The PDK used here is ASAP7 with modified .lib files: the timing, capacitance and power values were changed, while the .lef, .gds and wire RC files are unchanged. All results below are for the modified .lib, and differ from what the original PDK gives.

$ cat config.mk
export PLATFORM = asap7
export DESIGN_NAME = uart_rx_data_sampler
export DESIGN_NICKNAME = d
export VERILOG_FILES = /design/src/rtl/uart_rx_data_sampler.sv
export SDC_FILE = /design/constraint.sdc
export NUM_CORES = 1
export LEC_CHECK = 0
export ABC_AREA = 1
export BC_NLDM_LIB_FILES = /design/modified/asap7sc7p5t_AO_RVT_FF_nldm_211120.lib /design/modified/asap7sc7p5t_INVBUF_RVT_FF_nldm_220122.lib /design/modified/asap7sc7p5t_OA_RVT_FF_nldm_211120.lib /design/modified/asap7sc7p5t_SIMPLE_RVT_FF_nldm_211120.lib /design/modified/asap7sc7p5t_SEQ_RVT_FF_nldm_220123.lib
export BUFFER_PORTS_ARGS = -buffer_cell BUFx2_ASAP7_75t_R
export CAP_MARGIN = 0
export CELL_PAD_IN_SITES_DETAIL_PLACEMENT = 0
export CELL_PAD_IN_SITES_GLOBAL_PLACEMENT = 1
export CORE_AREA = 1.5 1.5 8.6 8.8
export CORNER = BC
export CTS_CLUSTER_SIZE = 16
export DETAILED_ROUTE_END_ITERATION = 7
export DIE_AREA = 0 0 10.1 10.3
export PLACE_DENSITY_LB_ADDON = 0.1
export SLEW_MARGIN = 0
export SYNTH_ARGS = -nofsm -noshare
export SYNTH_HDL_FRONTEND = slang
export SYNTH_SLANG_ARGS = --single-unit
$ cat constraint.sdc
# times in ps, capacitances in fF
create_clock -name CLK -period 180 [get_ports CLK]
set_input_delay 27 -clock CLK [delete_from_list [all_inputs] [get_ports CLK]]
set_output_delay 27 -clock CLK [all_outputs]
set_load 3 [all_outputs]
$ cat src/rtl/uart_rx_data_sampler.sv
// UART RX data sampler: per-bit edge counter, bit counter and 3-point majority vote.
// Define UART_RX_SAMPLER_SYNC_EN to pass RX_IN through a two-flop synchronizer first.
module uart_rx_data_sampler #(
    parameter int unsigned PRESCALE_WIDTH = 6
) (
    input  logic                      CLK,
    input  logic                      Reset,
    input  logic                      RX_IN,
    input  logic [PRESCALE_WIDTH-1:0] prescale,
    input  logic                      sample_en,
    output logic [PRESCALE_WIDTH-1:0] edge_cnt,
    output logic [3:0]                bit_cnt,
    output logic                      sampled_data,
    output logic                      sampled,
    output logic                      bit_done
);

    localparam logic [PRESCALE_WIDTH-1:0] CntOne = {{(PRESCALE_WIDTH-1){1'b0}}, 1'b1};

    logic                      w_rx;
    logic                      w_run;
    logic                      w_wrap;
    logic [PRESCALE_WIDTH-1:0] w_half;
    logic [PRESCALE_WIDTH-1:0] w_last;
    logic [PRESCALE_WIDTH-1:0] w_pt0;
    logic [PRESCALE_WIDTH-1:0] w_pt1;
    logic [PRESCALE_WIDTH-1:0] w_pt2;

    logic [PRESCALE_WIDTH-1:0] r_edge_cnt;
    logic [PRESCALE_WIDTH-1:0] w_edge_cnt_nxt;
    logic [3:0]                r_bit_cnt;
    logic [3:0]                w_bit_cnt_nxt;
    logic                      r_s0;
    logic                      r_s1;
    logic                      r_s2;
    logic                      w_s0_nxt;
    logic                      w_s1_nxt;
    logic                      w_s2_nxt;
    logic                      r_sampled_data;
    logic                      w_sampled_data_nxt;
    logic                      r_sampled;
    logic                      w_sampled_nxt;
    logic                      r_bit_done;
    logic                      w_bit_done_nxt;
    logic                      r_blocked;

`ifdef UART_RX_SAMPLER_SYNC_EN
    logic [1:0] r_sync;

    always_ff @(posedge CLK or posedge Reset) begin
        if (Reset) begin
            r_sync <= 2'b11;
        end else begin
            r_sync <= {r_sync[0], RX_IN};
        end
    end

    assign w_rx = r_sync[1];
`else
    assign w_rx = RX_IN;
`endif

    assign w_half = prescale >> 1;
    assign w_last = prescale - CntOne;
    assign w_pt0  = w_half - CntOne;
    assign w_pt1  = w_half;
    assign w_pt2  = w_half + CntOne;

    // After reset the counters stay idle until sample_en has been seen low once.
    assign w_run  = sample_en & ~r_blocked;
    // '>=' so a shrinking prescale wraps immediately and illegal values never lock up.
    assign w_wrap = w_run & (r_edge_cnt >= w_last);

    always_comb begin
        w_edge_cnt_nxt     = '0;
        w_bit_cnt_nxt      = '0;
        w_s0_nxt           = r_s0;
        w_s1_nxt           = r_s1;
        w_s2_nxt           = r_s2;
        w_sampled_data_nxt = r_sampled_data;
        w_sampled_nxt      = 1'b0;
        w_bit_done_nxt     = 1'b0;

        if (w_run) begin
            if (w_wrap) begin
                w_edge_cnt_nxt = '0;
                w_bit_cnt_nxt  = r_bit_cnt + 4'd1;
                w_bit_done_nxt = 1'b1;
            end else begin
                w_edge_cnt_nxt = r_edge_cnt + CntOne;
                w_bit_cnt_nxt  = r_bit_cnt;
            end

            if (r_edge_cnt == w_pt0) begin
                w_s0_nxt = w_rx;
            end
            if (r_edge_cnt == w_pt1) begin
                w_s1_nxt = w_rx;
            end
            // Vote uses the live third sample so the strobe lands at P/2+2.
            if (r_edge_cnt == w_pt2) begin
                w_s2_nxt           = w_rx;
                w_sampled_nxt      = 1'b1;
                w_sampled_data_nxt = (r_s0 & r_s1) | (r_s0 & w_rx) | (r_s1 & w_rx);
            end
        end
    end

    always_ff @(posedge CLK or posedge Reset) begin
        if (Reset) begin
            r_edge_cnt     <= '0;
            r_bit_cnt      <= '0;
            r_s0           <= 1'b1;
            r_s1           <= 1'b1;
            r_s2           <= 1'b1;
            r_sampled_data <= 1'b1;
            r_sampled      <= 1'b0;
            r_bit_done     <= 1'b0;
        end else begin
            r_edge_cnt     <= w_edge_cnt_nxt;
            r_bit_cnt      <= w_bit_cnt_nxt;
            r_s0           <= w_s0_nxt;
            r_s1           <= w_s1_nxt;
            r_s2           <= w_s2_nxt;
            r_sampled_data <= w_sampled_data_nxt;
            r_sampled      <= w_sampled_nxt;
            r_bit_done     <= w_bit_done_nxt;
        end
    end

    always_ff @(posedge CLK or posedge Reset) begin
        if (Reset) begin
            r_blocked <= 1'b1;
        end else if (!sample_en) begin
            r_blocked <= 1'b0;
        end
    end

    assign edge_cnt     = r_edge_cnt;
    assign bit_cnt      = r_bit_cnt;
    assign sampled_data = r_sampled_data;
    assign sampled      = r_sampled;
    assign bit_done     = r_bit_done;

endmodule

$ cat asap7_excerpts/config.mk
# Some lines of asap7/config.mk
# A value set with ?= is a default, which the design's own settings replace.
export DONT_USE_CELLS          = *x1p*_ASAP7* *xp*_ASAP7*
export DONT_USE_CELLS          += SDF* ICG*
export MIN_ROUTING_LAYER       ?= M2
export MIN_CLK_ROUTING_LAYER   ?= M4
export MAX_ROUTING_LAYER       ?= M7
$ cat asap7_excerpts/tech.lef
# Some lines of asap7/lef/asap7_tech_1x_201209.lef
LAYER M1
  TYPE ROUTING ;
  DIRECTION VERTICAL ;
  PITCH 0.036 ;
  WIDTH 0.018 ;
END M1
LAYER M2
  TYPE ROUTING ;
  DIRECTION HORIZONTAL ;
  WIDTH 0.018 ;
  PITCH 0.045 0.036 ;
END M2
LAYER M3
  TYPE ROUTING ;
  DIRECTION VERTICAL ;
  PITCH 0.036 ;
  WIDTH 0.018 ;
END M3
LAYER M4
  TYPE ROUTING ;
  DIRECTION HORIZONTAL ;
  PITCH 0.048 ;
  WIDTH 0.024 ;
END M4
LAYER M5
  TYPE ROUTING ;
  DIRECTION VERTICAL ;
  PITCH 0.048 ;
  WIDTH 0.024 ;
END M5
LAYER M6
  TYPE ROUTING ;
  DIRECTION HORIZONTAL ;
  PITCH 0.064 ;
  WIDTH 0.032 ;
END M6
LAYER M7
  TYPE ROUTING ;
  DIRECTION VERTICAL ;
  PITCH 0.064 ;
  WIDTH 0.032 ;
  TYPE ROUTING ;
  DIRECTION VERTICAL ;
END M7
# Some lines of asap7/lef/asap7sc7p5t_28_R_1x_220121a.lef
SITE asap7sc7p5t
  CLASS CORE ;
  SIZE 0.054 BY 0.270 ;
END asap7sc7p5t
$ cat asap7_excerpts/setRC.tcl
# Some lines of asap7/setRC.tcl
# kohm/um and fF/um, for estimates until the routed wires are extracted.
set_layer_rc -layer M2 -resistance 4.62311E-02 -capacitance 1.84542E-01
set_layer_rc -layer M3 -resistance 3.63251E-02 -capacitance 1.53955E-01
set_layer_rc -layer M4 -resistance 2.03083E-02 -capacitance 1.89434E-01
set_layer_rc -layer M5 -resistance 1.93005E-02 -capacitance 1.71593E-01
set_layer_rc -layer M6 -resistance 1.18619E-02 -capacitance 1.76146E-01
set_layer_rc -layer M7 -resistance 1.25311E-02 -capacitance 1.47030E-01
set_wire_rc -signal -resistance 3.23151E-02 -capacitance 1.73323E-01
set_wire_rc -clock -resistance 5.13971E-02 -capacitance 1.44549E-01
$ cat asap7_excerpts/modified/cells.lib
/* modified .lib (not the original values) */
/* Excerpt of the modified library that the flow read. Cells: for some kinds of gate, the type with
   the most instances after synthesis of run 1. It also covers part of the worst setup path after
   layout of run 1. Delay tables are given for some arcs of that path, cut to the rows and columns
   near its slews and loads. The other tables are samples, cut to their first index points. Units
   and nominal conditions, the same in each file, are given once. Everything else is left out. */
/* /design/modified/asap7sc7p5t_AO_RVT_FF_nldm_211120.lib (modified) */
library (asap7sc7p5t_AO_RVT_FF_nldm_211120) {
  delay_model : table_lookup;
  capacitive_load_unit (1,ff);
  leakage_power_unit : "1pW";
  time_unit : "1ps";
  voltage_unit : "1V";
  input_threshold_pct_fall : 50;
  input_threshold_pct_rise : 50;
  nom_voltage : 0.77;
  output_threshold_pct_fall : 50;
  output_threshold_pct_rise : 50;
  slew_lower_threshold_pct_fall : 10;
  slew_lower_threshold_pct_rise : 10;
  slew_upper_threshold_pct_fall : 90;
  slew_upper_threshold_pct_rise : 90;
  lu_table_template (delay_template_7x7_x1) {
    variable_1 : input_net_transition;
    variable_2 : total_output_net_capacitance;
  }
  power_lut_template (power_template_7x7_x1) {
    variable_1 : input_transition_time;
    variable_2 : total_output_net_capacitance;
  }
  cell (AOI211x1_ASAP7_75t_R) {
    area : 0.17496;
    pin (Y) {
      direction : output;
      function : "(!A1 * !B * !C) + (!A2 * !B * !C)";
      max_capacitance : 46.08;
      timing () {
        related_pin : "A1";
        timing_sense : negative_unate;
        timing_type : combinational;
        cell_rise (delay_template_7x7_x1) {
          index_1 ("5, 10, 20");
          index_2 ("1.44, 2.88");
          values ( \
            "9.53422, 13.7362", \
            "10.353, 14.5618", \
            "11.7028, 15.9775" \
          );
        }
      }
    }
    pin (A1) {
      direction : input;
      capacitance : 0.778404;
      rise_capacitance : 0.771035;
      fall_capacitance : 0.778404;
    }
    pin (A2) {
      direction : input;
      capacitance : 0.84745;
      rise_capacitance : 0.834009;
      fall_capacitance : 0.84745;
    }
    pin (B) {
      direction : input;
      capacitance : 0.828812;
      rise_capacitance : 0.814948;
      fall_capacitance : 0.828812;
    }
    pin (C) {
      direction : input;
      capacitance : 0.900728;
      rise_capacitance : 0.900728;
      fall_capacitance : 0.899325;
    }
  }
  cell (AOI21x1_ASAP7_75t_R) {
    area : 0.11664;
    leakage_power () {
      value : 108.262;
    }
    pin (Y) {
      direction : output;
      function : "(!A1 * !B) + (!A2 * !B)";
      max_capacitance : 23.04;
      internal_power () {
        related_pin : "B";
        when : "(!A1 * !A2)";
        rise_power (power_template_7x7_x1) {
          index_1 ("5, 10");
          index_2 ("0.36, 0.72");
          values ( \
            "0.516432, 0.524035", \
            "0.507741, 0.511959" \
          );
        }
      }
    }
    pin (A1) {
      direction : input;
      capacitance : 1.05382;
      rise_capacitance : 1.03979;
      fall_capacitance : 1.05382;
    }
    pin (A2) {
      direction : input;
      capacitance : 0.926304;
      rise_capacitance : 0.925514;
      fall_capacitance : 0.926304;
    }
    pin (B) {
      direction : input;
      capacitance : 1.05538;
      rise_capacitance : 1.05538;
      fall_capacitance : 1.05326;
    }
  }
}
/* /design/modified/asap7sc7p5t_INVBUF_RVT_FF_nldm_220122.lib (modified) */
library (asap7sc7p5t_INVBUF_RVT_FF_nldm_211120) {
  lu_table_template (delay_template_7x7_x1) {
    variable_1 : input_net_transition;
    variable_2 : total_output_net_capacitance;
  }
  cell (BUFx3_ASAP7_75t_R) {
    area : 0.08748;
    leakage_power () {
      value : 127.856;
    }
    pin (Y) {
      direction : output;
      function : "A";
      max_capacitance : 92.16;
      timing () {
        related_pin : "A";
        timing_sense : positive_unate;
        timing_type : combinational;
        cell_fall (delay_template_7x7_x1) {
          index_1 ("5, 10");
          index_2 ("2.88, 5.76, 11.52, 23.04");
          values ( \
            "10.2014, 12.2116, 15.7619, 22.4782", \
            "11.3966, 13.4017, 16.9534, 23.6799" \
          );
        }
      }
    }
    pin (A) {
      direction : input;
      capacitance : 0.534005;
      rise_capacitance : 0.533892;
      fall_capacitance : 0.534005;
    }
  }
  cell (INVx1_ASAP7_75t_R) {
    area : 0.04374;
    leakage_power () {
      value : 33.2685;
    }
    pin (Y) {
      direction : output;
      function : "!A";
      max_capacitance : 46.08;
    }
    pin (A) {
      direction : input;
      capacitance : 0.60167;
      rise_capacitance : 0.601637;
      fall_capacitance : 0.60167;
    }
  }
  cell (INVx2_ASAP7_75t_R) {
    area : 0.05832;
    pin (Y) {
      direction : output;
      function : "!A";
      max_capacitance : 92.16;
      timing () {
        related_pin : "A";
        timing_sense : negative_unate;
        timing_type : combinational;
        cell_rise (delay_template_7x7_x1) {
          index_1 ("10, 20, 40");
          index_2 ("2.88, 5.76, 11.52");
          values ( \
            "11.0028, 15.9062, 25.7534", \
            "14.5291, 20.4322, 30.2749", \
            "19.2869, 27.2965, 39.143" \
          );
        }
      }
    }
    pin (A) {
      direction : input;
      capacitance : 1.162;
      rise_capacitance : 1.16115;
      fall_capacitance : 1.162;
    }
  }
}
/* /design/modified/asap7sc7p5t_OA_RVT_FF_nldm_211120.lib (modified) */
library (asap7sc7p5t_OA_RVT_FF_nldm_211120) {
  lu_table_template (delay_template_7x7_x1) {
    variable_1 : input_net_transition;
    variable_2 : total_output_net_capacitance;
  }
  cell (OAI21x1_ASAP7_75t_R) {
    area : 0.11664;
    leakage_power () {
      value : 152.014;
    }
    pin (Y) {
      direction : output;
      function : "(!A1 * !A2) + (!B)";
      max_capacitance : 46.08;
      timing () {
        related_pin : "A1";
        timing_sense : negative_unate;
        timing_type : combinational;
        cell_rise (delay_template_7x7_x1) {
          index_1 ("5, 10, 20");
          index_2 ("0.72, 1.44");
          values ( \
            "6.70921, 8.39524", \
            "8.03398, 9.69355", \
            "10.2449, 12.2976" \
          );
        }
      }
    }
    pin (A1) {
      direction : input;
      capacitance : 1.22682;
      rise_capacitance : 1.22682;
      fall_capacitance : 1.21267;
    }
    pin (A2) {
      direction : input;
      capacitance : 1.06813;
      rise_capacitance : 1.06683;
      fall_capacitance : 1.06813;
    }
    pin (B) {
      direction : input;
      capacitance : 1.3651;
      rise_capacitance : 1.36449;
      fall_capacitance : 1.3651;
    }
  }
}
/* /design/modified/asap7sc7p5t_SIMPLE_RVT_FF_nldm_211120.lib (modified) */
library (asap7sc7p5t_SIMPLE_RVT_FF_nldm_250407) {
  lu_table_template (delay_template_7x7) {
    variable_1 : input_net_transition;
    variable_2 : total_output_net_capacitance;
  }
  power_lut_template (power_template_7x7) {
    variable_1 : input_transition_time;
    variable_2 : total_output_net_capacitance;
  }
  cell (AND2x2_ASAP7_75t_R) {
    area : 0.08748;
    cell_leakage_power : 89.5617;
    leakage_power () {
      value : 89.5617;
    }
    pin (Y) {
      direction : output;
      function : "(A * B)";
      max_capacitance : 92.16;
      timing () {
        related_pin : "A";
        timing_sense : positive_unate;
        timing_type : combinational;
        cell_rise (delay_template_7x7) {
          index_1 ("5, 10, 20");
          index_2 ("1.44, 2.88, 5.76");
          values ( \
            "13.3404, 15.6247, 19.5651", \
            "14.2309, 16.513, 20.4482", \
            "15.82, 18.1142, 22.061" \
          );
        }
      }
    }
    pin (A) {
      direction : input;
      capacitance : 0.492008;
      rise_capacitance : 0.492008;
      fall_capacitance : 0.482185;
    }
    pin (B) {
      direction : input;
      capacitance : 0.502;
      rise_capacitance : 0.501241;
      fall_capacitance : 0.502;
    }
  }
  cell (MAJx2_ASAP7_75t_R) {
    area : 0.13122;
    cell_leakage_power : 184.012;
    leakage_power () {
      value : 184.012;
    }
    pin (Y) {
      direction : output;
      function : "(A * B) + (A * C) + (B * C)";
      max_capacitance : 92.16;
      timing () {
        related_pin : "A";
        timing_sense : positive_unate;
        timing_type : combinational;
        cell_rise (delay_template_7x7) {
          index_1 ("5, 10, 20");
          index_2 ("1.44, 2.88");
          values ( \
            "13.3966, 15.4693", \
            "14.561, 16.6304", \
            "16.8642, 18.9274" \
          );
        }
      }
    }
    pin (A) {
      direction : input;
      capacitance : 0.785506;
      rise_capacitance : 0.785506;
      fall_capacitance : 0.785142;
    }
    pin (B) {
      direction : input;
      capacitance : 1.48833;
      rise_capacitance : 1.47518;
      fall_capacitance : 1.48833;
    }
    pin (C) {
      direction : input;
      capacitance : 1.2817;
      rise_capacitance : 1.27867;
      fall_capacitance : 1.2817;
    }
  }
  cell (NAND2x1_ASAP7_75t_R) {
    area : 0.08748;
    cell_leakage_power : 136.553;
    leakage_power () {
      value : 136.553;
    }
    pin (Y) {
      direction : output;
      function : "(!A) + (!B)";
      max_capacitance : 46.08;
      timing () {
        related_pin : "A";
        timing_sense : negative_unate;
        timing_type : combinational;
        cell_fall (delay_template_7x7) {
          index_1 ("10, 20, 40");
          index_2 ("0.72, 1.44, 2.88");
          values ( \
            "7.17939, 9.01118, 12.2826", \
            "8.39447, 10.5075, 14.2415", \
            "9.83863, 12.5304, 17.0305" \
          );
        }
      }
    }
    pin (A) {
      direction : input;
      capacitance : 0.884764;
      rise_capacitance : 0.884764;
      fall_capacitance : 0.857154;
    }
    pin (B) {
      direction : input;
      capacitance : 0.886051;
      rise_capacitance : 0.884731;
      fall_capacitance : 0.886051;
    }
  }
  cell (NOR2x1_ASAP7_75t_R) {
    area : 0.08748;
    cell_leakage_power : 67.4332;
    leakage_power () {
      value : 67.4332;
    }
    pin (Y) {
      direction : output;
      function : "(!A * !B)";
      max_capacitance : 46.08;
      timing () {
        related_pin : "A";
        timing_sense : negative_unate;
        timing_type : combinational;
        cell_rise (delay_template_7x7) {
          index_1 ("5, 10");
          index_2 ("0.72, 1.44, 2.88");
          values ( \
            "7.00172, 8.95111, 12.7639", \
            "8.25938, 10.271, 14.1028" \
          );
        }
      }
    }
    pin (A) {
      direction : input;
      capacitance : 1.19838;
      rise_capacitance : 1.15803;
      fall_capacitance : 1.19838;
    }
    pin (B) {
      direction : input;
      capacitance : 1.21461;
      rise_capacitance : 1.21461;
      fall_capacitance : 1.21245;
    }
  }
  cell (OR2x4_ASAP7_75t_R) {
    area : 0.11664;
    pin (Y) {
      direction : output;
      function : "(A) + (B)";
      max_capacitance : 184.32;
      timing () {
        related_pin : "B";
        timing_sense : positive_unate;
        timing_type : combinational;
        cell_fall (delay_template_7x7) {
          index_1 ("10, 20");
          index_2 ("2.88, 5.76");
          values ( \
            "18.7899, 21.0008", \
            "21.2133, 23.4176" \
          );
        }
      }
    }
    pin (A) {
      direction : input;
      capacitance : 0.504254;
      rise_capacitance : 0.49349;
      fall_capacitance : 0.504254;
    }
    pin (B) {
      direction : input;
      capacitance : 0.503292;
      rise_capacitance : 0.503292;
      fall_capacitance : 0.502786;
    }
  }
  cell (OR4x1_ASAP7_75t_R) {
    area : 0.10206;
    cell_leakage_power : 127.702;
    leakage_power () {
      value : 127.702;
    }
    pin (Y) {
      direction : output;
      function : "(A) + (B) + (C) + (D)";
      max_capacitance : 46.08;
    }
    pin (A) {
      direction : input;
      capacitance : 0.578098;
      rise_capacitance : 0.578098;
      fall_capacitance : 0.576734;
    }
    pin (B) {
      direction : input;
      capacitance : 0.540008;
      rise_capacitance : 0.529887;
      fall_capacitance : 0.540008;
    }
    pin (C) {
      direction : input;
      capacitance : 0.538854;
      rise_capacitance : 0.527706;
      fall_capacitance : 0.538854;
    }
    pin (D) {
      direction : input;
      capacitance : 0.55479;
      rise_capacitance : 0.54267;
      fall_capacitance : 0.55479;
    }
  }
  cell (TIEHIx1_ASAP7_75t_R) {
    area : 0.04374;
    cell_leakage_power : 0.89944;
    leakage_power () {
      value : 0.89944;
    }
    pin (H) {
      direction : output;
      function : "1";
    }
  }
  cell (XOR2x2_ASAP7_75t_R) {
    area : 0.16038;
    cell_leakage_power : 134.062;
    leakage_power () {
      value : 134.062;
    }
    pin (Y) {
      direction : output;
      function : "(A * !B) + (!A * B)";
      max_capacitance : 92.16;
      timing () {
        related_pin : "A";
        timing_sense : non_unate;
        timing_type : combinational;
        cell_rise (delay_template_7x7) {
          index_1 ("5, 10");
          index_2 ("1.44, 2.88");
          values ( \
            "18.542, 20.6172", \
            "19.7198, 21.7983" \
          );
        }
      }
      internal_power () {
        related_pin : "B";
        rise_power (power_template_7x7) {
          index_1 ("5, 10");
          index_2 ("1.44, 2.88");
          values ( \
            "1.4571, 1.47232", \
            "1.4433, 1.46159" \
          );
        }
      }
    }
    pin (A) {
      direction : input;
      capacitance : 1.04562;
      rise_capacitance : 0.964655;
      fall_capacitance : 1.04562;
    }
    pin (B) {
      direction : input;
      capacitance : 1.13583;
      rise_capacitance : 1.13583;
      fall_capacitance : 1.12896;
    }
  }
}
/* /design/modified/asap7sc7p5t_SEQ_RVT_FF_nldm_220123.lib (modified) */
library (asap7sc7p5t_SEQ_RVT_FF_nldm_220123) {
  lu_table_template (delay_template_7x7) {
    variable_1 : input_net_transition;
    variable_2 : total_output_net_capacitance;
  }
  power_lut_template (passive_power_template_7x1) {
    variable_1 : input_transition_time;
  }
  cell (DFFASRHQNx1_ASAP7_75t_R) {
    area : 0.37908;
    leakage_power () {
      value : 272.66;
    }
    pin (QN) {
      direction : output;
      function : "IQN";
      max_capacitance : 46.08;
      timing () {
        related_pin : "CLK";
        timing_sense : non_unate;
        timing_type : rising_edge;
        cell_fall (delay_template_7x7) {
          index_1 ("10, 20");
          index_2 ("2.88, 5.76");
          values ( \
            "42.4992, 50.9739", \
            "44.9672, 53.4424" \
          );
        }
      }
    }
    pin (CLK) {
      direction : input;
      capacitance : 0.432711;
      rise_capacitance : 0.432711;
      fall_capacitance : 0.432544;
      internal_power () {
        when : "(!D * !RESETN * !SETN * !QN)";
        rise_power (passive_power_template_7x1) {
          index_1 ("5, 10, 20");
          values ( \
            "0.371295, 0.365923, 0.360719" \
          );
        }
      }
    }
    pin (D) {
      direction : input;
      capacitance : 0.536149;
      rise_capacitance : 0.536149;
      fall_capacitance : 0.533639;
    }
    pin (RESETN) {
      direction : input;
      capacitance : 0.690502;
      rise_capacitance : 0.690502;
      fall_capacitance : 0.688261;
    }
    pin (SETN) {
      direction : input;
      capacitance : 1.00144;
      rise_capacitance : 0.999415;
      fall_capacitance : 1.00144;
    }
    ff (IQN,IQNN) {
      clear : "!SETN";
      clocked_on : "CLK";
      next_state : "!D";
      preset : "!RESETN";
    }
  }
}
# results with the modified .lib
Word level (Yosys, flattened, before mapping). Index checks and enable logic that the tools add are counted.

Logic and storage cells: 37. Bits of input ports: 10. Flip-flop bits (word level): 16. Output and inout port bits: 13.

Reductions and logical operators: 3. Multiplexer cells: 8. Eq/ne operators: 4. Magnitude comparators: 1. Bitwise gates (word level): 8. $add $sub $neg: 5.

Operators by type and width (number): 6-bit == test (2); 6-bit 2-to-1 mux (2); 4-bit 2-to-1 mux (2); 5-bit by 1-bit adder with 6-bit output (second input constant) (1); 6-bit by 1-bit adder with 6-bit output (second input constant) (1); 6-bit by 5-bit == test with 1-bit output (1); 6-bit greater-or-equal comparator (1); 2-bit AND reduction (3); 5-bit by 1-bit subtractor with 6-bit output (second input constant) (1); 6-bit by 1-bit subtractor with 6-bit output (second input constant) (1); 1-bit bitwise AND (5); 4-bit by 1-bit adder with 4-bit output (second input constant) (1); 1-bit 2-to-1 mux (4); 2-bit by 1-bit != test with 1-bit output (second input constant) (1); 1-bit bitwise OR (2); 1-bit NOT (1).

Depth between registers and ports, before layout. Gate-level depths: netlist of run 1.

Depth after elaboration: 5. Depth in mapped cells: 10. Gate-level depth less buffers: 8.

Least setup slack after synthesis of run 1. No wires, ideal clock.

Kind: register to register. From: register r_edge_cnt[1], in the netlist edge_cnt[1]. To: register r_edge_cnt[5], in the netlist edge_cnt[5]. Period minus slack after synthesis: 160.5 ps. Setup time: 12.9 ps. Arrival time: 147.7 ps. Buffers on the path: 0. Required time: 167.1 ps. Cell stages (with the launch flop): 6. Slack: 19.5 ps. Cells stage by stage: DFFASRHQNx1 INVx1 AND3x1 AND3x1 XOR2x2 AND3x4.

Cells in the longest elaborated chain, start to end: 4. Elaborated cells between the ends (all ways): 5. Those cells by class: 1 x add/sub; 1 x order compare; 2 x mux; 1 x bitwise.

Ends and longest elaborated chain: start: declaration (RTL line 29) `logic [PRESCALE_WIDTH-1:0] r_edge_cnt;`; start signal: assignment (RTL line 120) `r_edge_cnt <= w_edge_cnt_nxt;`; 6-bit greater-or-equal comparator (RTL line 72) `assign w_wrap = w_run & (r_edge_cnt >= w_last);`; 1-bit bitwise AND (RTL line 72); 6-bit 2-to-1 mux * (RTL line 85) `if (w_wrap) begin`; 6-bit 2-to-1 mux * (RTL line 84) `if (w_run) begin`; named net w_edge_cnt_nxt[5] (RTL line 30) `logic [PRESCALE_WIDTH-1:0] w_edge_cnt_nxt;`.

The timed path passes the listed nets; every way through them passes the cells marked *. A chain may end at the register's enable or synchronous reset.

Final worst setup path of run 1.
From: register r_edge_cnt[0], in the netlist edge_cnt[0]. To: register r_bit_cnt[0], in the netlist bit_cnt[0].

Cells in the longest elaborated chain, start to end: 3.

Ends and longest elaborated chain: 6-bit greater-or-equal comparator (RTL line 72); 1-bit bitwise AND (RTL line 72); 2-bit by 1-bit != test with 1-bit output (no line); end signal: assignment (RTL line 121) `r_bit_cnt <= w_bit_cnt_nxt;`; end: declaration (RTL line 31) `logic [3:0] r_bit_cnt;`.

Every way passes these cells.

Use of the excerpt's cells after synthesis of run 1.
Cells by type: INVx1 (number 22, area 0.962 um2); AOI21x1 (number 21, area 2.449 um2); DFFASRHQNx1 (number 16, area 6.065 um2); NAND2x1 (number 11, area 0.962 um2); XOR2x2 (number 9, area 1.443 um2); AND2x2 (number 8, area 0.700 um2); NOR2x1 (number 7, area 0.612 um2); OAI21x1 (number 6, area 0.700 um2); BUFx3 (number 5, area 0.437 um2); INVx2 (number 5, area 0.292 um2); AOI211x1 (number 4, area 0.700 um2); OR4x1 (number 4, area 0.408 um2); MAJx2 (number 1, area 0.131 um2); OR2x4 (number 1, area 0.117 um2); TIEHIx1 (number 1, area 0.044 um2); other types (21) (number 51, area 6.094 um2); total (number 172, area 22.118 um2).

Cell delays on the worst setup path of the routed design of run 1. Loads are pin plus wire capacitance. Wire resistance can move a delay away from a plain table lookup.

Kind: register to register. Clock arrival at the launching flip-flop: 21.9 ps.

Arc by arc: DFFASRHQNx1 (arc CLK->QN, edges rise->fall, input wire delay 0.0 ps, input transition 13.5 ps, load 3.36 fF, arc delay 44.6 ps, output arrival 66.5 ps); INVx2 (arc A->Y, edges fall->rise, input wire delay 0.3 ps, input transition 26.4 ps, load 3.33 fF, arc delay 17.0 ps, output arrival 83.8 ps); NAND2x1 (arc A->Y, edges rise->fall, input wire delay 0.2 ps, input transition 21.1 ps, load 1.70 fF, arc delay 11.3 ps, output arrival 95.3 ps); AO21x1 (arc A1->Y, edges fall->fall, input wire delay 0.1 ps, input transition 15.9 ps, load 0.86 fF, arc delay 13.7 ps, output arrival 109.1 ps); AOI211x1 (arc A1->Y, edges fall->rise, input wire delay 0.0 ps, input transition 6.1 ps, load 1.81 fF, arc delay 10.7 ps, output arrival 119.9 ps); AOI21x1 (arc A2->Y, edges rise->fall, input wire delay 0.1 ps, input transition 17.8 ps, load 0.59 fF, arc delay 5.9 ps, output arrival 125.9 ps); BUFx3 (arc A->Y, edges fall->fall, input wire delay 0.0 ps, input transition 8.0 ps, load 11.32 fF, arc delay 15.0 ps, output arrival 140.9 ps); OR2x4 (arc B->Y, edges fall->fall, input wire delay 2.7 ps, input transition 19.6 ps, load 2.13 fF, arc delay 20.5 ps, output arrival 164.2 ps); AOI21x1 (arc A2->Y, edges fall->rise, input wire delay 0.1 ps, input transition 7.7 ps, load 0.58 fF, arc delay 6.0 ps, output arrival 170.3 ps).

Arrival time: 170.3 ps. Required time: 189.4 ps. Slack: 19.0 ps.

# results with the modified .lib
==> out/qor.yml, run 1 <==
outcome:
  status: "complete, no violations"
timing:
  finalSetupViolCount: 0
  rsz0062_at_grt: "false"
  slew-limit-headroom: 0.8785
  setup_tns_ps: 0
  fin_skew_ps: 1.769
  finalCritPeriodShare: 0.8942
  worst_slew_pin_slew_ps: 38.87
  period_needed_ps: 161.0
  maxSlewViolCount: 0
  hold_viol_final: 0
  fmax_mhz: 6213
finish:
  areaGrowthSynthToFinish_pct: 16.15
  layout.nets: 222
  stdcell_count: 262
  drive_above_1_share: 0.3857
  antenna_cells: 0
  fillers: 284
  layout_common_cells: "BUFx2, INVx1, AOI21x1"
  final_common_cell: "BUFx2"
placement:
  port_buffers: 22
  dp.cells: 259
  gp_congestion: 0.5021
  hpwlAfterDp_um: 352.9
clock_network:
  clock_latency_ps: 22
  cts.clk_slew.worst_paths_ps: 14
  cts_tree: "done"
  ctsResizeCount: 0
  cts_buffers: 3
  clockBufferDepth: 2
  hold_buffers: 0
  cts_sinks: 16
  cts_max_level: 1
  clockRootBuffer: "BUFx2"
  post_cts.repair.setup_buffers: 0
global_route:
  grt_max_degree: 17
  grt_pass1_vias: 1522
  grt_pass1_wl_um: 689
  grt_overflow_total: 0
  gr-usage-all-layers: 0.04995
die:
  core_um2: 49.66
  start_util: 0.4454
  die_x_um: 10.10
  die_area_um2: 104.0
  rows: 26
  io-pin-count: 23
  die_h_um: 10.30
power:
  worst_ir_drop_vdd_mv: 3.745
  p_sw_frac: 0.3316
  combPwrFrac: 0.496
  power.density_mw_per_mm2: 18270
  p_int_uw: 313.7
  power_switching_uw: 155.6
  p_clk_frac: 0.149
  p_leak_uw: 0.01769
  power_frac_seq: 0.355
route:
  wl_m4_um: 24
  m2_length_um: 160
  avgViaCountPerCell: 5.889
  antenna_left: 0
  drc: 0
  post_drt_wl_per_cell_um: 1.553
  dr_total_vias: 1543
  wl_um: 407
  initialDrtViolationCount: 24
  route.m3.wl_um: 217
  first_pass_iters: 2
logic_synthesis:
  synthCells: 172
  synth_cell_type_count: 36
  synth-seq-area-share: 0.2742
  ys_ff_latch: 16
  synth_area_per_cell_um2: 0.1286
  yosysWarnings: 1
  syn-cell-area_um2: 22.12
worst_setup_path:
  reg2reg_depth: 8
  start_kind: "flop"
  worstPathArrival_ps: 170
  cp_max_fo: 11
  endpoint_kind: "flop"
  critical_path_class: "reg -> reg"
  crit_required_ps: 189
worst_hold_path:
  holdCritPathClass: "in -> async"
run:
  drv_cap: 0
state kept, by name, indices dropped and copies added (netlist names):
register	count
sampled_data	1
r_s0	1
r_blocked	1
bit_done	1
sampled	1
bit_cnt	4
edge_cnt	6
r_s1	1
metal layers:
metal  vias up  track usage  share of wire
M1         619            -              -
M2         859       0.1069           0.39
M3          56       0.1090           0.53
M4           9      0.01622          0.059
M5           0     0.007062          0.012
M6           0            0              0
M7           -            0              0
power by group through the flow:
stage | registers [uW] | logic, uW | clock network (uW)
6_report | 167 | 233 | 69.8
4_1_cts | 167 | 235 | 72.3
3_5_place_dp | 170 | 234 | 0
2_1_floorplan | 159 | 206 | 0
5_1_grt | 169 | 243 | 76.7
3_3_place_gp | 169 | 233 | 0
Yosys cell counts:
cell type | n | share of area
AND2x2 | 8 | 0.032
AND2x4 | 1 | 0.0066
AND3x1 | 5 | 0.020
AND3x4 | 6 | 0.055
AND4x1 | 1 | 0.0046
AND5x1 | 1 | 0.0053
AO21x1 | 13 | 0.051
AO21x2 | 3 | 0.014
AOI211x1 | 4 | 0.032
AOI21x1 | 21 | 0.11
BUFx2 | 1 | 0.0033
BUFx3 | 5 | 0.020
BUFx4f | 1 | 0.0053
BUFx6f | 4 | 0.026
DFFASRHQNx1 | 16 | 0.27
INVx1 | 22 | 0.044
INVx2 | 5 | 0.013
INVx3 | 1 | 0.0033
MAJx2 | 1 | 0.0059
NAND2x1 | 11 | 0.044
NAND2x2 | 1 | 0.0066
NOR2x1 | 7 | 0.028
NOR2x2 | 1 | 0.0066
NOR3x1 | 1 | 0.0073
OA211x2 | 2 | 0.011
OA21x2 | 2 | 0.0092
OAI21x1 | 6 | 0.032
OR2x2 | 2 | 0.0079
OR2x4 | 1 | 0.0053
OR2x6 | 1 | 0.0079
OR3x2 | 2 | 0.0092
OR4x1 | 4 | 0.018
TIEHIx1 | 1 | 0.0020
XNOR2x2 | 1 | 0.0073
XOR2x1 | 1 | 0.0079
XOR2x2 | 9 | 0.065
critical path: stages, from the launching register on:
cell and delay [ps]:
DFFASRHQNx1 45, INVx2 17, NAND2x1 11, AO21x1 14, AOI211x1 11, AOI21x1 6, BUFx3 15, OR2x4 21
AOI21x1 6
final timing paths:
path	from	endpoint	slack (ps)
max in group asynchronous	Reset	r_s0$_DFFE_PP1P_	146
min reg2reg	r_blocked$_DFFE_PP1N_	r_blocked$_DFFE_PP1N_	35
max reg2reg	edge_cnt[0]$_DFF_PP0_	bit_cnt[0]$_DFFE_PP0P_	19
min in group CLK	sample_en	r_blocked$_DFFE_PP1N_	16
min	Reset	sampled$_DFF_PP0_	15
max	edge_cnt[0]$_DFF_PP0_	bit_cnt[0]$_DFFE_PP0P_	19
metrics by stage:
| step | utilization | setup slack, ps | hold WS [ps] | power [uW] | area [um^2] |
|---|---|---|---|---|---|
| after floorplan | - | 19.48 | 28.74 | 364.9 | 22.77 |
| after global placement | 0.5129 | 11.74 | 34.97 | 401.9 | 25.47 |
| after detailed placement | 0.5129 | 10.61 | 35.27 | 404.4 | 25.47 |
| after CTS | 0.5173 | 20.02 | 15.20 | 474.2 | 25.69 |
| after global routing | 0.5173 | 12.37 | 15.31 | 488.3 | 25.69 |
| final | 0.5173 | 19.04 | 14.95 | 469.3 | 25.69 |
layout make-up:
class | count | area (um^2) | share of cell area
Timing Repair Buffer | 31 | 2.391 | 0.09308
Multi-Input combinational cell | 116 | 13.47 | 0.5244
Clock buffer | 3 | 0.2187 | 0.008513
Tie cell | 16 | 0.6998 | 0.02724
Sequential cell | 16 | 6.065 | 0.2361
Tap cell | 52 | 1.516 | 0.05902
Inverter | 28 | 1.327 | 0.05165
logic make-up (layout without fill, tap and decap cells):
family / Yosys count / in the layout / share of synthesized area
AOI/OAI and AO/OA: 51 / 51 / 0.2591
buffers and inverters: 39 / 62 / 0.1147
DFF: 16 / 16 / 0.2742
adders and majority gates: 1 / 1 / 0.005933
xor gates and xnor gates: 11 / 11 / 0.08042
other: 1 / 16 / 0.001978
and+or+nand+nor: 53 / 53 / 0.2637
No activity file was read; power rests on OpenSTA's default activity.
==> run 2, diff against run 1 <==
- CORE_AREA: 1.5 1.5 8.6 8.8 -> 1.5 1.5 9 9.2
- DIE_AREA: 0 0 10.1 10.3 -> 0 0 10.5 10.7
- clock period: 180 -> 142 ps (I/O delays scaled with it)
# results with the modified .lib
==> run 2 against run 1 <==
Effect of this change: the flow now finishes with violations (negative setup slack); non-clock buffer count increased by 44; first-iteration DRC count down 88%; die area is 8.0% higher; global-route usage up 0.26 points; register-to-register slack worse by 24 ps; maximum frequency up 9.3%.
==> out/qor.yml, run 2 (same netlist as run 1, synthesis figures left out) <==
clock_network:
  hold_buffers: 0
  clock_latency_ps: 22
  clockRootBuffer: "BUFx2"
  cts_max_level: 1
  cts_buffers: 3
  cts_sinks: 16
  clockBufferDepth: 2
  cts_tree: "done"
  cts.clk_slew.worst_paths_ps: 14
power:
  power.density_mw_per_mm2: 21880
  p_leak_uw: 0.02365
  worst_ir_drop_vdd_mv: 4.467
route:
  antenna_left: 0
  highest_layer: "M5"
  post_drt_wl_per_cell_um: 1.471
  route.m3.wl_um: 240
  m2_length_um: 176
  wl_um: 456
  dr_total_vias: 1723
  first_pass_iters: 2
  avgViaCountPerCell: 5.558
  initialDrtViolationCount: 3
  drc: 0
  wl_m4_um: 32
worst_setup_path:
  path_cells: "BUFx3 -> XOR2x2 -> OA21x2 -> INVx2 -> OA21x2 -> AND3x4 -> AND2x4 -> AOI21x1"
  max_stage_delay_ps: 34
  rr_endpoint: "sampled_data$_DFFE_PP1P_"
  cpMostUsedCell: "OA21x2"
  timing.rr.start: "edge_cnt[1]$_DFF_PP0_"
  slowest_stage: "DFFASRHQNx1"
  endpoint_kind: "flop"
  crit_required_ps: 152
  reg2reg_slack_ps: -5
  critical_path_class: "reg -> reg"
  worstPathArrival_ps: 157
  cp_max_fo: 4
  reg2reg_depth: 8
  start_kind: "flop"
worst_hold_path:
  holdCritPathClass: "in -> async"
finish:
  postLayoutCellArea_um2: 31.00
  layout.nets: 266
  areaGrowthSynthToFinish_pct: 40.14
  layout_common_cells: "BUFx3, BUFx2, AOI21x1"
  final_common_cell: "BUFx3"
  largest_reg_flops: 6
  antenna_cells: 0
  fillers: 317
  drive_above_1_share: 0.5354
global_route:
  grt_pass1_wl_um: 783
  grt_max_degree: 12
  grt_overflow_total: 0
  gr-usage-all-layers: 0.05259
  grt_pass1_vias: 1684
die:
  start_util: 0.3926
  die_area_um2: 112.4
  rows: 28
  die_h_um: 10.70
  die_x_um: 10.50
  core_um2: 56.34
  io-pin-count: 23
outcome:
  status: "complete, but fails checks"
  violations: "negative setup slack"
timing:
  rsz0062_at_grt: "true"
  hold_viol_final: 0
  holdWs_ps: 7.476
  setup_tns_ps: -19.96
  maxSlewViolCount: 0
  period_needed_ps: 147.2
  fin_skew_ps: 1.605
  finalCritPeriodShare: 1.037
  slew-limit-headroom: 0.8496
  worst_slew_pin_slew_ps: 48.14
  fmax_mhz: 6793
  fin_ws_ps: -5.210
  finalSetupViolCount: 13
placement:
  placed_cell_area_um2: 29.45
  port_buffers: 22
  gp_congestion: 0.5305
  post-place-ws_ps: -10.86
  hpwlAfterDp_um: 387.9
run:
  drv_cap: 0
==> run 2: changes by cell type in the layout (fill, tap and decap cells not counted), sizes merged <==
cell	before	now
BUF	34	78
==> run 2: cell type report <==
type / count / area [um^2] / share of cell area
multi-input combinational: 116 / 14.17 / 0.4572
timing repair buffer: 75 / 6.765 / 0.2183
sequential: 16 / 6.065 / 0.1957
tap: 56 / 1.633 / 0.05268
inverter: 28 / 1.443 / 0.04657
tie: 16 / 0.6998 / 0.02258
clock buffer: 3 / 0.2187 / 0.007055
==> run 2: worst max path at each step <==
| stage | from | end | slack (ps) | cells after the start |
|---|---|---|---|---|
| after detailed placement | prescale[1] | edge_cnt[4]$_DFF_PP0_ | -11 | 9 |
| after CTS | edge_cnt[0]$_DFF_PP0_ | bit_cnt[3]$_DFFE_PP0P_ | -4 | 9 |
| after floorplan | edge_cnt[1]$_DFF_PP0_ | edge_cnt[1]$_DFF_PP0_ | -10 | 7 |
| final | edge_cnt[1]$_DFF_PP0_ | sampled_data$_DFFE_PP1P_ | -5 | 8 |
| after global routing | edge_cnt[1]$_DFF_PP0_ | sampled_data$_DFFE_PP1P_ | -8 | 8 |
| after global placement | prescale[1] | edge_cnt[0]$_DFF_PP0_ | -9 | 8 |
==> run 2: metrics by stage <==
stage	power, uW	instances	utilization
floorplan	466.0	187	-
global placement	567.1	298	0.5228
detailed placement	569.4	298	0.5228
CTS	681.1	309	0.5484
global route	703.9	310	0.5502
finish	678.3	310	0.5502
==> run 2: critical path, delay by kind of cell, from the launching register on <==
kind | cells | cell delay [ps]
flops | 1 | 34
compound gates | 3 | 32
buf+inv | 2 | 19
xor+xnor | 1 | 20
simple gates | 2 | 28
==> run 2: power breakdown <==
group          internal, uW  switching [uW]
clock                  45.4            44.7
combinational           240             145
sequential              181            22.7
==> run 2: repair_timing <==
action	in CTS	in global routing
pin swaps	14	11
setup endpoints to repair	15	15
resized for setup	10	1
setup buffers	9	1
==> run 2: metal layers <==
layer	GRT usage	up-vias
M1	-	707
M2	0.1105	941
M3	0.1163	65
M4	0.01937	10
M5	0.005678	0
M6	0	0
M7	0	-
==> run 3, diff against run 2 <==
- PLACE_DENSITY_LB_ADDON: 0.1 -> 0.3
# results with the modified .lib
==> run 3 against run 2 <==
Effect of this change: non-clock buffer count is 12 higher; hold slack worse by 3.9 ps; highest routed layer unchanged; wire length is 0.66% higher; clock skew is 0.25 ps higher; the run still ends with negative setup slack unresolved.
==> out/qor.yml, run 3 (same netlist as run 1, synthesis figures left out) <==
die:
  rows: 28
  start_util: 0.3926
  io-pin-count: 23
  die_x_um: 10.50
  core_um2: 56.34
  die_h_um: 10.70
  die_area_um2: 112.4
finish:
  post-route-util: 0.5675
  largest_reg_flops: 6
  stdcell_count: 323
  layout_common_cells: "BUFx3, BUFx2, AOI21x1"
  final_common_cell: "BUFx3"
  areaGrowthSynthToFinish_pct: 44.56
  drive_above_1_share: 0.5543
  antenna_cells: 0
  layout.nets: 278
worst_setup_path:
  crit_required_ps: 155
  endpoint_kind: "flop"
  cp_max_fo: 3
  start_kind: "flop"
  worstPathArrival_ps: 161
  critical_path_class: "reg -> reg"
timing:
  fin_ws_ps: -5.751
  setup_tns_ps: -37.51
  finalSetupViolCount: 14
  fin_skew_ps: 1.859
  rsz0062_at_grt: "true"
  fmax_mhz: 6768
  holdWs_ps: 3.581
  hold_viol_final: 0
  period_needed_ps: 147.8
  slew-limit-headroom: 0.8747
  worst_slew_pin_slew_ps: 40.08
  maxSlewViolCount: 0
  finalCritPeriodShare: 1.040
route:
  route.m3.wl_um: 242
  antenna_left: 0
  drc: 0
  initialDrtViolationCount: 19
  dr_total_vias: 1775
  highest_layer: "M5"
  post_drt_wl_per_cell_um: 1.421
  m2_length_um: 174
  avgViaCountPerCell: 5.495
  wl_m4_um: 32
  first_pass_iters: 2
  wl_um: 459
placement:
  dp.cells: 305
  gp_congestion: 0.5080
  port_buffers: 22
  hpwlAfterDp_um: 387.3
clock_network:
  clockBufferDepth: 2
  clockRootBuffer: "BUFx2"
  cts_buffers: 3
  clock_latency_ps: 23
  cts_max_level: 1
  hold_buffers: 0
  cts.clk_slew.worst_paths_ps: 15
  cts_tree: "done"
  cts_sinks: 16
global_route:
  gr-usage-all-layers: 0.05473
  grt_max_degree: 13
  grt_overflow_total: 0
  grt_pass1_wl_um: 807
  grt_pass1_vias: 1783
outcome:
  status: "complete, but fails checks"
  violations: "negative setup slack"
power:
  worst_ir_drop_vdd_mv: 4.975
  p_leak_uw: 0.02418
  power.total_uw: 732.3
  power.density_mw_per_mm2: 22900
worst_hold_path:
  holdCritPathClass: "in -> async"
run:
  drv_cap: 0
==> run 3: routing by layer <==
metal / up-vias / global-route usage
M7: - / 0
M6: 0 / 0
M5: 0 / 0.01022
M4: 15 / 0.01614
M3: 74 / 0.1171
M2: 953 / 0.1193
M1: 733 / -
==> run 3: final cells by class <==
class	instances	area [um^2]
Clock buffer	4	0.3353
Sequential cell	16	6.065
Fill cell	307	24.36
Tap cell	56	1.633
Multi-Input combinational cell	116	14.06
Inverter	28	1.414
Timing Repair Buffer	87	7.771
Tie cell	16	0.6998
==> run 3: timing repair <==
action / 4_1_cts / 5_1_grt
setup buffers: 10 / 6
endpoints found under the setup margin: 14 / 14
resized for setup: 6 / 3
pin swaps: 11 / 12
==> run 3: critical path: stages (launching register included) <==
cell and delay, ps:
DFFASRHQNx1 42, INVx3 14, BUFx3 11, AND3x4 16, AND3x1 17, XOR2x2 19, AND3x4 17
==> run 3: worst paths after layout <==
path / startpoint / end / slack [ps] / cells past startpoint
worst max-delay path: edge_cnt[2]$_DFF_PP0_ / edge_cnt[5]$_DFF_PP0_ / -6 / 6
worst min-delay path: Reset / sampled$_DFF_PP0_ / 4 / 2
worst max register to register: edge_cnt[2]$_DFF_PP0_ / edge_cnt[5]$_DFF_PP0_ / -6 / 6
worst min register to register: r_s1$_DFFE_PP1P_ / r_s1$_DFFE_PP1P_ / 36 / 1
max in group asynchronous: Reset / r_blocked$_DFFE_PP1N_ / 98 / 3
min in group CLK: RX_IN / r_s1$_DFFE_PP1P_ / 7 / 3
==> run 3: report_power, final <==
part           switching, uW  internal [uW]  total, uW  leakage (uW)
clock                   50.8           71.7        123      0.000213
sequential              22.1            181        203       0.00241
combinational            148            259        407        0.0216
total                    221            512        732        0.0242
==> run 3: through the flow <==
stage | instance area, um^2 | worst slack [ps]
floorplan | 23.23 | -9.796
global placement | 29.83 | -14.14
detailed placement | 29.83 | -17.51
CTS | 31.48 | -5.714
global route | 31.97 | -8.861
finish | 31.97 | -5.751
